<file path="src/rtl/router_pkg.sv">
// Shared router types and helpers for the VC input buffer.
package router_pkg;

  typedef enum logic [1:0] {
    BODY     = 2'b00,
    TAIL     = 2'b01,
    HEADER   = 2'b10,
    HEADTAIL = 2'b11
  } flit_type_t;

  // Type field offsets below the flit MSB: bits [Width-1:Width-2]
  localparam int FlitTypeMsb = 1;
  localparam int FlitTypeLsb = 2;

  function automatic int vc_w(input int n);
    return (n > 1) ? $clog2(n) : 1;
  endfunction

endpackage

</file>
<file path="src/rtl/router_vc_queue.sv">
// Single virtual-channel FIFO: storage, head/tail pointers, occupancy.
module router_vc_queue
  import router_pkg::*;
#(
  parameter  int Depth    = 4,
  parameter  int Width    = 66,
  parameter  int AfMargin = 1,
  localparam int CntW     = $clog2(Depth + 1),
  localparam int PtrW     = $clog2(Depth)
) (
  input  logic            clk,
  input  logic            rst,
  input  logic            push_i,
  input  logic            pop_i,
  input  logic [Width-1:0] data_i,
  output logic [Width-1:0] head_o,
  output logic [CntW-1:0] count_o,
  output logic            empty_o,
  output logic            full_o,
  output logic            afull_o
);

  logic [Width-1:0] mem_q [Depth];
  logic [PtrW-1:0]  head_q, head_d;
  logic [PtrW-1:0]  tail_q, tail_d;
  logic [CntW-1:0]  cnt_q, cnt_d;

  // Binary pointers wrap explicitly so Depth need not be a power of two
  function automatic logic [PtrW-1:0] bump(input logic [PtrW-1:0] p);
    return (p == PtrW'(Depth - 1)) ? '0 : p + PtrW'(1);
  endfunction

  always_comb begin
    head_d = head_q;
    tail_d = tail_q;
    cnt_d  = cnt_q;
    if (pop_i)  head_d = bump(head_q);
    if (push_i) tail_d = bump(tail_q);
    unique case ({push_i, pop_i})
      2'b10:   cnt_d = cnt_q + CntW'(1);
      2'b01:   cnt_d = cnt_q - CntW'(1);
      default: cnt_d = cnt_q;
    endcase
  end

  always_ff @(posedge clk or posedge rst) begin
    if (rst) begin
      head_q <= '0;
      tail_q <= '0;
      cnt_q  <= '0;
    end else begin
      head_q <= head_d;
      tail_q <= tail_d;
      cnt_q  <= cnt_d;
    end
  end

  always_ff @(posedge clk or posedge rst) begin
    if (rst) begin
      for (int i = 0; i < Depth; i++) mem_q[i] <= '0;
    end else if (push_i) begin
      mem_q[tail_q] <= data_i;
    end
  end

  assign head_o  = mem_q[head_q];
  assign count_o = cnt_q;
  assign empty_o = (cnt_q == '0);
  assign full_o  = (cnt_q == CntW'(Depth));
  assign afull_o = (cnt_q >= CntW'(Depth - AfMargin));

  a_ptr_rng: assert property (@(posedge clk) disable iff (rst)
    (int'(head_q) < Depth) && (int'(tail_q) < Depth));

  a_cnt_rng: assert property (@(posedge clk) disable iff (rst)
    (int'(cnt_q) <= Depth) && !(full_o && empty_o));

  a_cnt_ptr: assert property (@(posedge clk) disable iff (rst)
    full_o ||
    (int'(cnt_q) == (int'(tail_q) + Depth - int'(head_q)) % Depth));

endmodule

</file>
<file path="src/rtl/router_vc_fifo.sv">
// Router input buffer: NumVc independent FIFOs behind one shared
// write port and one shared read port, with same-VC bypass.
module router_vc_fifo
  import router_pkg::*;
#(
  parameter  int NumVc        = 2,
  parameter  int Depth        = 4,
  parameter  int Width        = 66,
  parameter  bit BypassEnable = 1'b1,
  parameter  int AfMargin     = 1,
  localparam int VcW          = vc_w(NumVc),
  localparam int CntW         = $clog2(Depth + 1)
) (
  input  logic                  clk,
  input  logic                  rst,
  input  logic                  wrreq,
  input  logic [VcW-1:0]        wr_vc,
  input  logic [Width-1:0]      data_in,
  input  logic                  rdreq,
  input  logic [VcW-1:0]        rd_vc,
  output logic [Width-1:0]      data_out,
  output logic [NumVc-1:0]      empty,
  output logic [NumVc-1:0]      full,
  output logic [NumVc-1:0]      almost_full,
  output logic [NumVc*CntW-1:0] count,
  output logic                  wr_err,
  output logic                  rd_err
);

  logic [NumVc-1:0] wr_hit, rd_hit, byp_v;
  logic [NumVc-1:0] valid_read, valid_write;
  logic             bypass;
  logic [Width-1:0] head [NumVc];
  logic [Width-1:0] head_sel;

  for (genvar v = 0; v < NumVc; v++) begin : g_vc
    assign wr_hit[v] = wrreq & (wr_vc == VcW'(v));
    assign rd_hit[v] = rdreq & (rd_vc == VcW'(v));
    assign byp_v[v]  = BypassEnable & empty[v] & rd_hit[v] & wr_hit[v];
    assign valid_read[v] = rd_hit[v] & ~empty[v];
    // A full VC still accepts a push when it is popped the same cycle
    assign valid_write[v] = wr_hit[v] & ~bypass &
                            (~full[v] | valid_read[v]);

    router_vc_queue #(
      .Depth   (Depth),
      .Width   (Width),
      .AfMargin(AfMargin)
    ) u_q (
      .clk    (clk),
      .rst    (rst),
      .push_i (valid_write[v]),
      .pop_i  (valid_read[v]),
      .data_i (data_in),
      .head_o (head[v]),
      .count_o(count[v*CntW +: CntW]),
      .empty_o(empty[v]),
      .full_o (full[v]),
      .afull_o(almost_full[v])
    );
  end

  assign bypass = |byp_v;

  always_comb begin
    head_sel = '0;
    for (int v = 0; v < NumVc; v++) begin
      if (rd_vc == VcW'(v)) head_sel = head[v];
    end
  end

  always_comb begin
    data_out = head_sel;
    if (rst) data_out = BypassEnable ? data_in : '0;
    else if (bypass) data_out = data_in;
  end

  assign wr_err = wrreq & ~(|valid_write | bypass);
  assign rd_err = rdreq & ~(|valid_read | bypass);

endmodule

</file>
<file path="config.mk">
export PLATFORM = ihp-sg13g2
export DESIGN_NAME = router_vc_fifo
export DESIGN_NICKNAME = d
export VERILOG_FILES = /design/src/rtl/router_pkg.sv /design/src/rtl/router_vc_queue.sv /design/src/rtl/router_vc_fifo.sv
export SDC_FILE = /design/constraint.sdc
export NUM_CORES = 1
export LEC_CHECK = 0
export BUFFER_PORTS_ARGS = -buffer_cell sg13g2_buf_2
export CORE_MARGIN = 17
export CORE_UTILIZATION = 55
export DETAILED_ROUTE_END_ITERATION = 12
export GPL_TIMING_DRIVEN = 0
export PLACE_DENSITY = 0.76
export SYNTH_ARGS = -nofsm -noshare
export SYNTH_HDL_FRONTEND = slang
export SYNTH_SLANG_ARGS = --single-unit
</file>
<file path="constraint.sdc">
create_clock -name clk -period 13.2 [get_ports clk]
set_clock_uncertainty 0.05 [all_clocks]
set_input_delay 0.66 -clock clk [delete_from_list [all_inputs] [get_ports clk]]
set_output_delay 0.66 -clock clk [all_outputs]
set_load 0.1 [all_outputs]
</file>
### After elaboration in Yosys (flattened, before gate mapping)

Cells that the tools add are included.
Widths: inputs -> output; s select.

* reductions and logical operators: 9
* eq/ne operators: 10
* bitwise logic cells: 33
* $lt $le $gt $ge: 8
* multiplexer cells: 21
* $add $sub $neg: 8

Operators by type and width (number)
* $mux 66: 9
* $bwmux 264: 2
* $bmux 66 s2: 2
* $demux 66 s2: 2
* $and 1x1->1: 16
* $eq 2x2->1 const B: 6
* $ge 3x3->1 const B: 4
* $not 2->3: 4
* $pmux 3 s2: 2
* $not 1->1: 9
* $add 2x1->2 const B: 4
* $mux 2: 4
* $add 3x1->3 const B: 2
* $eq 3x3->1 const B: 2
* $ge 3x2->1 const B: 2
* $logic_not 3->1: 2
* $lt 3x1->1 const B: 2
* $reduce_or 2->1: 3
* $sub 3x1->3 const B: 2
* $eq 2x1->1 const B: 2
* $or 1x1->1: 4
* $reduce_bool 2->1: 2
* $logic_and 1x1->1: 2

* logic and storage cells: 103
* bits in registers: 542
* output and inout port bits: 80
* bits of input ports: 72

### Depth between registers and ports, before layout

Gate-level depths: netlist of the first run.

* depth after elaboration: 12
* mapped depth: 9
* gate-level depth less buffers: 4

### Modules after synthesis

Synthesis of the first run repeated with hierarchy kept, for this count alone.

* cell total of the unflattened synthesis: 1519
* area, all modules: 45922.4 um2

Modules (own cells, without submodules)
* router_vc_queue at g_vc[1].u_q: instances 1, cells each 676, sequential area each 13276.0 um2, area an instance 21596.8 um2
* router_vc_queue at g_vc[0].u_q: instances 1, cells each 674, sequential area each 13276.0 um2, area an instance 21542.3 um2
* router_vc_fifo: instances 1, cells each 169, sequential area each 0.0 um2, area an instance 2783.3 um2

### Worst setup path before layout of the first run

No wires, ideal clock.

* path kind: in2out
* from: in rst
* to: out data_out[25]
* buffers on the path: 3
* arrival: 9.975 ns
* setup slack: 2.515 ns
* stages: 6
* data required time: 12.490 ns
* cell sequence: inv_1 nand3_1 buf_2 buf_8 buf_8 mux2_1

* word-level cells in the longest chain between the ends: 1

RTL lines
* start: declaration: line router_vc_fifo.sv:15 `input logic rst,`
* $mux 66: line router_vc_fifo.sv:74 `if (rst) data_out = BypassEnable ? data_in : '0;`
* end: declaration: line router_vc_fifo.sv:21 `output logic [Width-1:0] data_out,`

No other way between the ends.

### Worst setup path after layout of the first run

* from: in rd_vc
* to: out data_out[62]

* word-level cells in the longest chain between the ends: 7
* elaborated cells on any way between the ends: 11

RTL lines
* start: declaration: line router_vc_fifo.sv:20 `input logic [VcW-1:0] rd_vc,`
* $not 1->1
* $and 1x1->1: line router_vc_fifo.sv:38 `assign rd_hit[v] = rdreq & (rd_vc == VcW'(v));`
* $and 1x1->1 (2 in series): line router_vc_fifo.sv:39 `assign byp_v[v] = BypassEnable & empty[v] & rd_hit[v] & wr_hit[v];`
* $reduce_or 2->1: line router_vc_fifo.sv:63 `assign bypass = |byp_v;`
* $mux 66 *: line router_vc_fifo.sv:75 `else if (bypass) data_out = data_in;`
* $mux 66 *: line router_vc_fifo.sv:74

Every way passes the cells marked *; elsewhere a longest branch is shown, timed or not.

==> results of run 1 <==
-- cell usage in the layout (no fill, tap or decap) --
cell / Yosys / routed
mux2_1: 662 / 662
dfrbpq_1: 542 / 542
buf_1: 91 / 355
mux4_1: 132 / 132
buf_16: 35 / 132
buf_2: 27 / 109
buf_4: 32 / 32
buf_8: 18 / 18
o21ai_1: 15 / 15
xnor2_1: 11 / 11
inv_1: 9 / 9
nor2_1: 9 / 9
nor3_1: 8 / 8
nand2_1: 7 / 7
a21oi_1: 7 / 7
a221oi_1: 5 / 5
nand3_1: 4 / 4
and2_1: 4 / 4
nand2b_1: 4 / 4
or2_1: 4 / 4
xor2_1: 3 / 3
a21o_1: 2 / 2
and3_1: 2 / 2
nor2b_1: 2 / 2
nor3_2: 2 / 2
nand2_2: 1 / 1
nor2b_2: 1 / 1
nand4_1: 1 / 1
inv_2: 0 / 1
-- worst paths after layout --
check / slack, ns / cells past startpoint / start / endpoint
setup reg to reg: 10.80 / 10 / g_vc[1].u_q.count_o[2] / g_vc[1].u_q.mem_q[197]
setup / recovery: 9.43 / 13 / rd_vc / data_out[62]
hold / removal: 0.26 / 1 / g_vc[1].u_q.mem_q[171] / g_vc[1].u_q.mem_q[171]
hold reg to reg: 0.26 / 1 / g_vc[1].u_q.mem_q[171] / g_vc[1].u_q.mem_q[171]
max in group asynchronous: 11.15 / 8 / rst / g_vc[0].u_q.mem_q[66]
min in group asynchronous: 0.89 / 4 / rst / g_vc[1].u_q.mem_q[122]
-- kinds of logic (layout without fill, tap and decap cells) --
family                 count (synthesis)  after routing  synth area share [%]
AND/OR/NAND/NOR                       49             49                0.9267
flip-flops                           542            542                 55.35
multiplexers                         794            794                 35.52
buffers and inverters                212            656                 7.153
XOR/XNOR                              14             14                0.4236
AO/OA/AOI/OAI                         29             29                0.6203
-- metal layers --
layer | share of wire [%] | global-route usage, %
Metal5 | 0.0043 | 0
Metal4 | 0.99 | 0
Metal2 | 53 | 26.96
Metal3 | 46 | 18.41
-- power breakdown --
group | total, W | internal, W | switching [W]
logic | 0.00241 | 0.00128 | 0.00113
clock network | 0.00158 | 0.00107 | 0.000509
registers | 0.00361 | 0.00334 | 0.000274
total | 0.00760 | 0.00568 | 0.00191
-- metrics by stage --
| stage | cells | hold slack [ns] |
|---|---|---|
| finish | 2084 | 0.2646 |
| global route | 2084 | 0.2715 |
| CTS | 2084 | 0.2674 |
| detailed placement | 1986 | 0.2592 |
| global placement | 1722 | 0.2579 |
| floorplan | 1640 | 0.2487 |
-- layout make-up --
class	count	area [sq um]
timing repair buffer	346	2660
buffer	203	3382
inverter	9	48.99
fill	3567	30750
sequential	542	26550
clock buffer	97	4400
multi-input combinational	886	17990
clock inverter	1	7.258
-- worst max-delay path, cell delays in order --
cell	delay, ns
buf_2	0.07
buf_4	0.07
buf_1	0.25
nor2b_2	0.15
nand3_1	0.11
nand3_1	0.07
buf_2	0.15
buf_8	0.11
buf_1	0.32
buf_8	0.18
buf_1	0.35
mux2_1	0.31
buf_2	0.22
-- flip-flops by register name, indices dropped and copies added (netlist names) --
register	cells
g_vc.u_q.mem_q	528
g_vc.u_q.count_o	6
g_vc.u_q.head_q	4
g_vc.u_q.tail_q	4
==> flow_metrics.tcl, run 1 <==
set metrics [dict create \
    status "complete, but fails checks" \
    violations "max-fanout violations" \
    netlist_top_cells_count "mux2_1 (662), dfrbpq_1 (542), mux4_1 (132)" \
    synth_cell_types 28 \
    via_per_inst 7.317 \
    synth_top_area_share_pct 55.35 \
    rows 77 \
    min_path_type "register to register" \
    max_freq_mhz 265.3 \
    slew_headroom_pct 75.71 \
    post_drt_wl_per_cell_microns 44.91 \
    grt_use_total_pct 11.14 \
    dr.pass1.iters 5 \
    antenna_found_initial 0 \
    tns_ns 0 \
    postPlaceCellArea_sq_um 50630 \
    fin_nets 2145 \
    drt_iter0_markers 778 \
    final_util_pct 64.16 \
    tapCellCount 0 \
    post-place-ws_ns 9.393 \
    ys_seq_area_share_pct 55.35 \
    synth_cells 1640 \
    ir_drop_v 0.002885 \
    cts-root-buf "buf_16" \
    grt_overflow_total 0 \
    cp-start-kind "input port" \
    yosys_warnings 1 \
    p_per_area_nw_per_um2 138.0 \
    finalSetupViolCount 0 \
    path_class "input port to output port" \
    ys_ff_latch 542 \
    design_area_sq_um 55040 \
    cap_violations 0 \
    period_share_pct 28.55 \
    dr_total_vias 15248 \
    hold_buffers 0 \
    synth_top_area_cell "dfrbpq_1" \
    wl_metal2_microns 49710 \
    wl_metal3_microns 42960 \
    cts_setup_buffers 0 \
    start_util_pct 55.92 \
    arrival_ns 3.06 \
    clk_latency_ns 0.33 \
    cts_buffers 85 \
    drive_above_1_share_pct 14.20 \
    grt_pass1_vias 17012 \
    avgSynthCellArea_sq_um 29.25 \
    drcViolationCount 0 \
    cts_tree "built" \
    drv_slew 0 \
    crit_fanout 8 \
    design.die.area_sq_um 108500 \
    total_power_w 0.007596 \
    io_pins 152 \
    io_buffers 82 \
    syn-num-nets 1712 \
    tightest_slew_ns 0.6091 \
    fin_crit_ns 3.769 \
    drv_fanout 1 \
    route.metal4.wl_microns 928 \
    final-hold-violation-count 0 \
    die_h_microns 329.3 \
    cts.clk_slew.worst_paths_ns 0.02 \
    grt_start_max_net_pins 17 \
    h-tree-depth 4 \
    routed_wirelength_microns 93600 \
    synth_area_leaders "dfrbpq_1 (55%), mux2_1 (25%), mux4_1 (10%)" \
    gp_congestion 0.4858 \
    clock_sinks 542 \
    design.core.area_sq_um 85780 \
    cts.repair.resized 0 \
    cp-end-kind "output port" \
    grt_pass1_wl_microns 138500 \
    synth_most_common_cell "mux2_1" \
    layout_setup_ws_ns 9.431 \
    required_ns 12.49 \
    grt_setup_unrepaired "no" \
    die_w_microns 329.3 \
    synthFlopType "dfrbpq_1" \
    antenna_cells 0 \
    synthToLayoutAreaGrowth_pct 14.73 \
    clock_path_buffers 3 \
    leakagePower_nw 2464 \
    place_hpwl_microns 68830 \
    drtAntennaViolNets 0 \
    syn_area_sq_um 47970 \
]
(Power assumes the default switching activity.)
==> run 2: changes to the inputs <==
Clock period 13.2 ns to 3.7 ns, I/O delays scaled along.
==> run 2 against run 1 <==
The flow still finishes with violations (max-fanout violations). Sequential share of layout area shrank 0.77 points. Clock power grew to 3.6 times the previous value. Power grew to 3.6 times the previous value. Highest routed layer unchanged.
==> flow_metrics.tcl, run 2 (synthesis gave the netlist of run 1 again) <==
set metrics [dict create \
    status "complete, but fails checks" \
    violations "max-fanout violations" \
    whs_ns 0.04578 \
    largest-register "g_vc.u_q.mem_q" \
    clk_latency_ns 0.32 \
    layout_setup_ws_ns 0.6625 \
    start_util_pct 55.92 \
    tightest_slew_ns 0.5501 \
    fin_crit_ns 3.037 \
    post_drt_wl_per_cell_microns 43.70 \
    grt_overflow_total 0 \
    routed_wirelength_microns 93480 \
    synthToLayoutAreaGrowth_pct 16.60 \
    drt_iter0_markers 738 \
    layout_commonest_cell "mux2_1" \
    dpl.cell_count 1985 \
    cp-start-kind "register" \
    drtAntennaViolNets 0 \
    period_share_pct 82.09 \
    cp-end-kind "output port" \
    die_h_microns 329.3 \
    final-hold-violation-count 0 \
    antenna_found_initial 0 \
    clock_path_buffers 3 \
    design.core.area_sq_um 85780 \
    drv_fanout 1 \
    largest_reg_flops 528 \
    cts-root-buf "buf_16" \
    h-tree-depth 4 \
    dr_total_vias 15358 \
    clock_sinks 542 \
    place_hpwl_microns 68910 \
    die_w_microns 329.3 \
    post-place-ws_ns 0.8674 \
    fin_nets 2200 \
    final_cells 2139 \
    cts.repair.resized 0 \
    finalSetupViolCount 0 \
    arrival_ns 2.80 \
    leakagePower_nw 2419 \
    rows 77 \
    via_per_inst 7.180 \
    crit_fanout 8 \
    layout_common_cells "mux2_1 (662), dfrbpq_1 (542), buf_1 (356)" \
    p_per_area_nw_per_um2 484.9 \
    grt_pass1_wl_microns 140000 \
    cts.clk_slew.worst_paths_ns 0.02 \
    min_path_type "input port to register" \
    design.die.area_sq_um 108500 \
    tapCellCount 0 \
    cts_tree "built" \
    ir_drop_v 0.008060 \
    cts_buffers 85 \
    grt_pass1_vias 17404 \
    antenna_cells 0 \
    io_pins 152 \
    dr.pass1.iters 4 \
    io_buffers 82 \
    required_ns 3.46 \
    drcViolationCount 0 \
    gp_congestion 0.4840 \
    grt_setup_unrepaired "no" \
    cap_violations 0 \
    path_class "register to output port" \
    total_power_w 0.02712 \
    drv_slew 0 \
    slew_headroom_pct 78.06 \
    grt_use_total_pct 11.23 \
    grt_start_max_net_pins 17 \
    max_freq_mhz 329.2 \
    tns_ns 0 \
    drive_above_1_share_pct 13.88 \
]
run 2: cell count changes in the layout (fill, tap and decap cells not counted), sizes merged:
cell         delta
buf             +1
dlygate4sd3    +54
run 2: final timing paths:
| check | start | end | slack (ns) | cells past startpoint |
|---|---|---|---|---|
| min reg2reg | g_vc[1].u_q.mem_q[160] | g_vc[1].u_q.mem_q[160] | 0.26 | 1 |
| max reg2reg | g_vc[1].u_q.count_o[2] | g_vc[1].u_q.mem_q[133] | 1.36 | 10 |
| min | data_in[5] | g_vc[1].u_q.mem_q[5] | 0.05 | 2 |
| max | g_vc[1].u_q.count_o[2] | data_out[60] | 0.66 | 12 |
| max in group asynchronous | rst | g_vc[0].u_q.mem_q[111] | 2.36 | 7 |
| min in group asynchronous | rst | g_vc[1].u_q.mem_q[77] | 0.35 | 4 |
run 2: repair_timing:
item / in CTS / in global routing
setup buffers: 0 / 0
hold buffers: 51 / 3
endpoints found under the hold margin: 51 / 3
run 2: where the power goes:
group          total [W]  switching, W  internal (W)
combinational    0.00859       0.00400       0.00459
clock            0.00563       0.00182       0.00380
sequential        0.0129      0.000995        0.0119
run 2: routing by layer:
| layer | routed length [microns] | vias up | track usage [%] |
|---|---|---|---|
| Metal1 | - | 7601 | - |
| Metal2 | 48780 | 7559 | 26.90 |
| Metal3 | 43040 | 196 | 18.65 |
| Metal4 | 1648 | 2 | 0.1329 |
| Metal5 | 15 | - | 0 |
run 2: final cells by class:
cell class	count	area, sq um
plain buffers	203	3382
clock buffers	97	4400
clock inverters	1	7.258
fillers	3528	29850
inverters	9	54.43
multi-input cells	886	17990
flip-flops and latches	542	26550
repair buffers	401	3549
run 2: worst max-delay path, stage by stage, from the launching register on:
cell and delay [ns]:
dfrbpq_1 0.19, buf_4 0.08, buf_1 0.15, nor3_2 0.20
nand4_1 0.16, nand3_1 0.07, buf_2 0.15, buf_8 0.11
buf_1 0.34, buf_8 0.18, buf_1 0.31, mux2_1 0.30
buf_2 0.22
run 2: per-stage QoR:
step	cell area, sq um	utilization, %
final	55930	65.20
after global routing	55930	65.20
after CTS	55870	65.13
after global placement	48720	56.79
after detailed placement	50630	59.02
after floorplan	47970	-
==> run 3: changes to the inputs <==
Clock period 3.7 ns to 3.19 ns, I/O delays scaled along.
==> run 3 against run 2 <==
The flow still finishes with violations (max-fanout violations). Count of clock-buffer cells in the layout stayed put. Non-clock buffer count up 6. Sequential power up 16%. Combinational power grew 16%. Die area did not move. Clock power grew 16%. Cell area grew 0.22%. Utilization up 0.14 points. Register-to-register slack lost 0.57 ns. Via count rose by 0.83%. Critical path depth stayed put. Largest power group unchanged.
==> flow_metrics.tcl, run 3 (synthesis gave the netlist of run 1 again) <==
set metrics [dict create \
    status "complete, but fails checks" \
    violations "max-fanout violations" \
    grt.busiest_layer "Metal2" \
    final-hold-violation-count 0 \
    via_per_inst 7.219 \
    grt_start_max_net_pins 17 \
    whs_ns 0.1065 \
    antenna_found_initial 0 \
    io_pins 152 \
    drive_above_1_share_pct 13.85 \
    cpMostUsedCell "buf_1" \
    dr.pass1.iters 5 \
    cp-end-kind "output port" \
    cts_setup_buffers 0 \
    routed_wirelength_microns 94530 \
    largest-register "g_vc.u_q.mem_q" \
    die_w_microns 329.3 \
    r2r_cells 10 \
    leakagePower_nw 2415 \
    design_area_sq_um 56050 \
    die_h_microns 329.3 \
    tapCellCount 0 \
    finalSetupViolCount 0 \
    p_clk_share_pct 20.7 \
    hold_buffers 56 \
    fin_nets 2206 \
    cp-start-kind "register" \
    layout_setup_ws_ns 0.2708 \
    drt_iter0_markers 752 \
    period_share_pct 91.51 \
    p_per_area_nw_per_um2 562.1 \
    clock_sinks 542 \
    final_util_pct 65.35 \
    p_sw_share_pct 25.22 \
    start_util_pct 55.92 \
    crit_fanout 8 \
    place_hpwl_microns 69020 \
    worstPathCellList "buf_4 -> buf_1 -> nor3_2 -> nand4_1 -> nand3_1 -> buf_2 -> buf_8 -> buf_1 -> buf_8 -> buf_1 -> mux2_1 -> buf_2" \
    post-place-ws_ns 0.3263 \
    layout_common_cells "mux2_1 (662), dfrbpq_1 (542), buf_1 (354)" \
    gp_congestion 0.4906 \
    clock_path_buffers 3 \
    metal3_usage_pct 18.83 \
    p_sw_w 0.007946 \
    design.core.area_sq_um 85780 \
    dr_total_vias 15485 \
    drtAntennaViolNets 0 \
    cap_violations 0 \
    min_path_type "input port to register" \
    path_buf_inv 8 \
    fin_crit_ns 2.919 \
    drv_slew 0 \
    grt_setup_unrepaired "no" \
    combPwrFrac_pct 31.8 \
    antenna_cells 0 \
    postPlaceCellArea_sq_um 50630 \
    path_class "register to output port" \
    arrival_ns 2.71 \
    grt_util_metal4_pct 0.03518 \
    grt_overflow_total 0 \
    largest_reg_flops 528 \
    grt_pass1_wl_microns 140400 \
    ir_drop_v 0.007801 \
    drcViolationCount 0 \
    seq_power_share_pct 47.5 \
    cp_slowest_cell "buf_1" \
    use_metal2_pct 27.06 \
    slew_headroom_pct 75.65 \
    max_stage_delay_ns 0.33 \
    tightest_slew_ns 0.6106 \
    post_drt_wl_per_cell_microns 44.07 \
    required_ns 2.98 \
    max_freq_mhz 342.6 \
    rows 77 \
    critPathTopFamily "buffers and inverters" \
    drv_fanout 1 \
    layout_commonest_cell "mux2_1" \
    synthToLayoutAreaGrowth_pct 16.85 \
    tns_ns 0 \
    cts_buffers 85 \
    h-tree-depth 4 \
    cts.clk_slew.worst_paths_ns 0.02 \
    cts_tree "built" \
    cts-root-buf "buf_16" \
    grt_use_total_pct 11.29 \
    grt_pass1_vias 17395 \
    design.die.area_sq_um 108500 \
    io_buffers 82 \
    crit_cells 12 \
    clk_latency_ns 0.32 \
    p_int_w 0.02356 \
    cts.repair.resized 0 \
    hold_depth 4 \
]
-- run 3: cell count changes in the layout (fill, tap and decap cells not counted) --
| cell | delta |
|---|---|
| dlygate4sd3_1 | +8 |
| inv_8 | +1 |
| inv_4 | -1 |
| buf_1 | -2 |
-- run 3: final timing paths --
path                                               end  slack [ns]              startpoint
worst max-delay path                      data_out[61]        0.27  g_vc[1].u_q.count_o[0]
worst min-delay path             g_vc[1].u_q.tail_q[0]        0.11                   wrreq
worst max register to register  g_vc[1].u_q.mem_q[263]        0.79  g_vc[1].u_q.count_o[2]
worst min register to register   g_vc[1].u_q.mem_q[39]        0.26   g_vc[1].u_q.mem_q[39]
max in group asynchronous       g_vc[0].u_q.mem_q[111]        1.85                     rst
min in group asynchronous        g_vc[1].u_q.mem_q[96]        0.30                     rst
-- run 3: tightest hold or removal path: stages --
cell and delay, ns:
buf_4 0.07, nand2_1 0.09, a21oi_1 0.06, xnor2_1 0.06
-- run 3: stage by stage --
| step | instances | total power (W) |
|---|---|---|
| floorplan | 1640 | 0.02262 |
| global placement | 1722 | 0.02432 |
| detailed placement | 1985 | 0.02489 |
| CTS | 2139 | 0.03153 |
| global route | 2145 | 0.03253 |
| finish | 2145 | 0.03151 |
-- run 3: layer usage --
layer	up-vias	wire length [microns]
Metal1	7608	-
Metal5	-	10
Metal4	2	993
Metal2	7700	49980
Metal3	175	43540
-- run 3: final cells by class --
class / count / area (sq um)
clock inverters: 1 / 7.258
multi-input cells: 886 / 17990
plain buffers: 203 / 3382
clock buffers: 97 / 4400
fillers: 3518 / 29730
repair buffers: 407 / 3665
flip-flops and latches: 542 / 26550
inverters: 9 / 61.69
-- run 3: power groups by stage --
stage,registers (W),logic [W],clock network [W]
final,0.0150,0.0100,0.00654
after global routing,0.0152,0.0106,0.00679
after CTS,0.0150,0.0100,0.00654
after detailed placement,0.0150,0.00990,0
after global placement,0.0149,0.00942,0
after floorplan,0.0147,0.00793,0
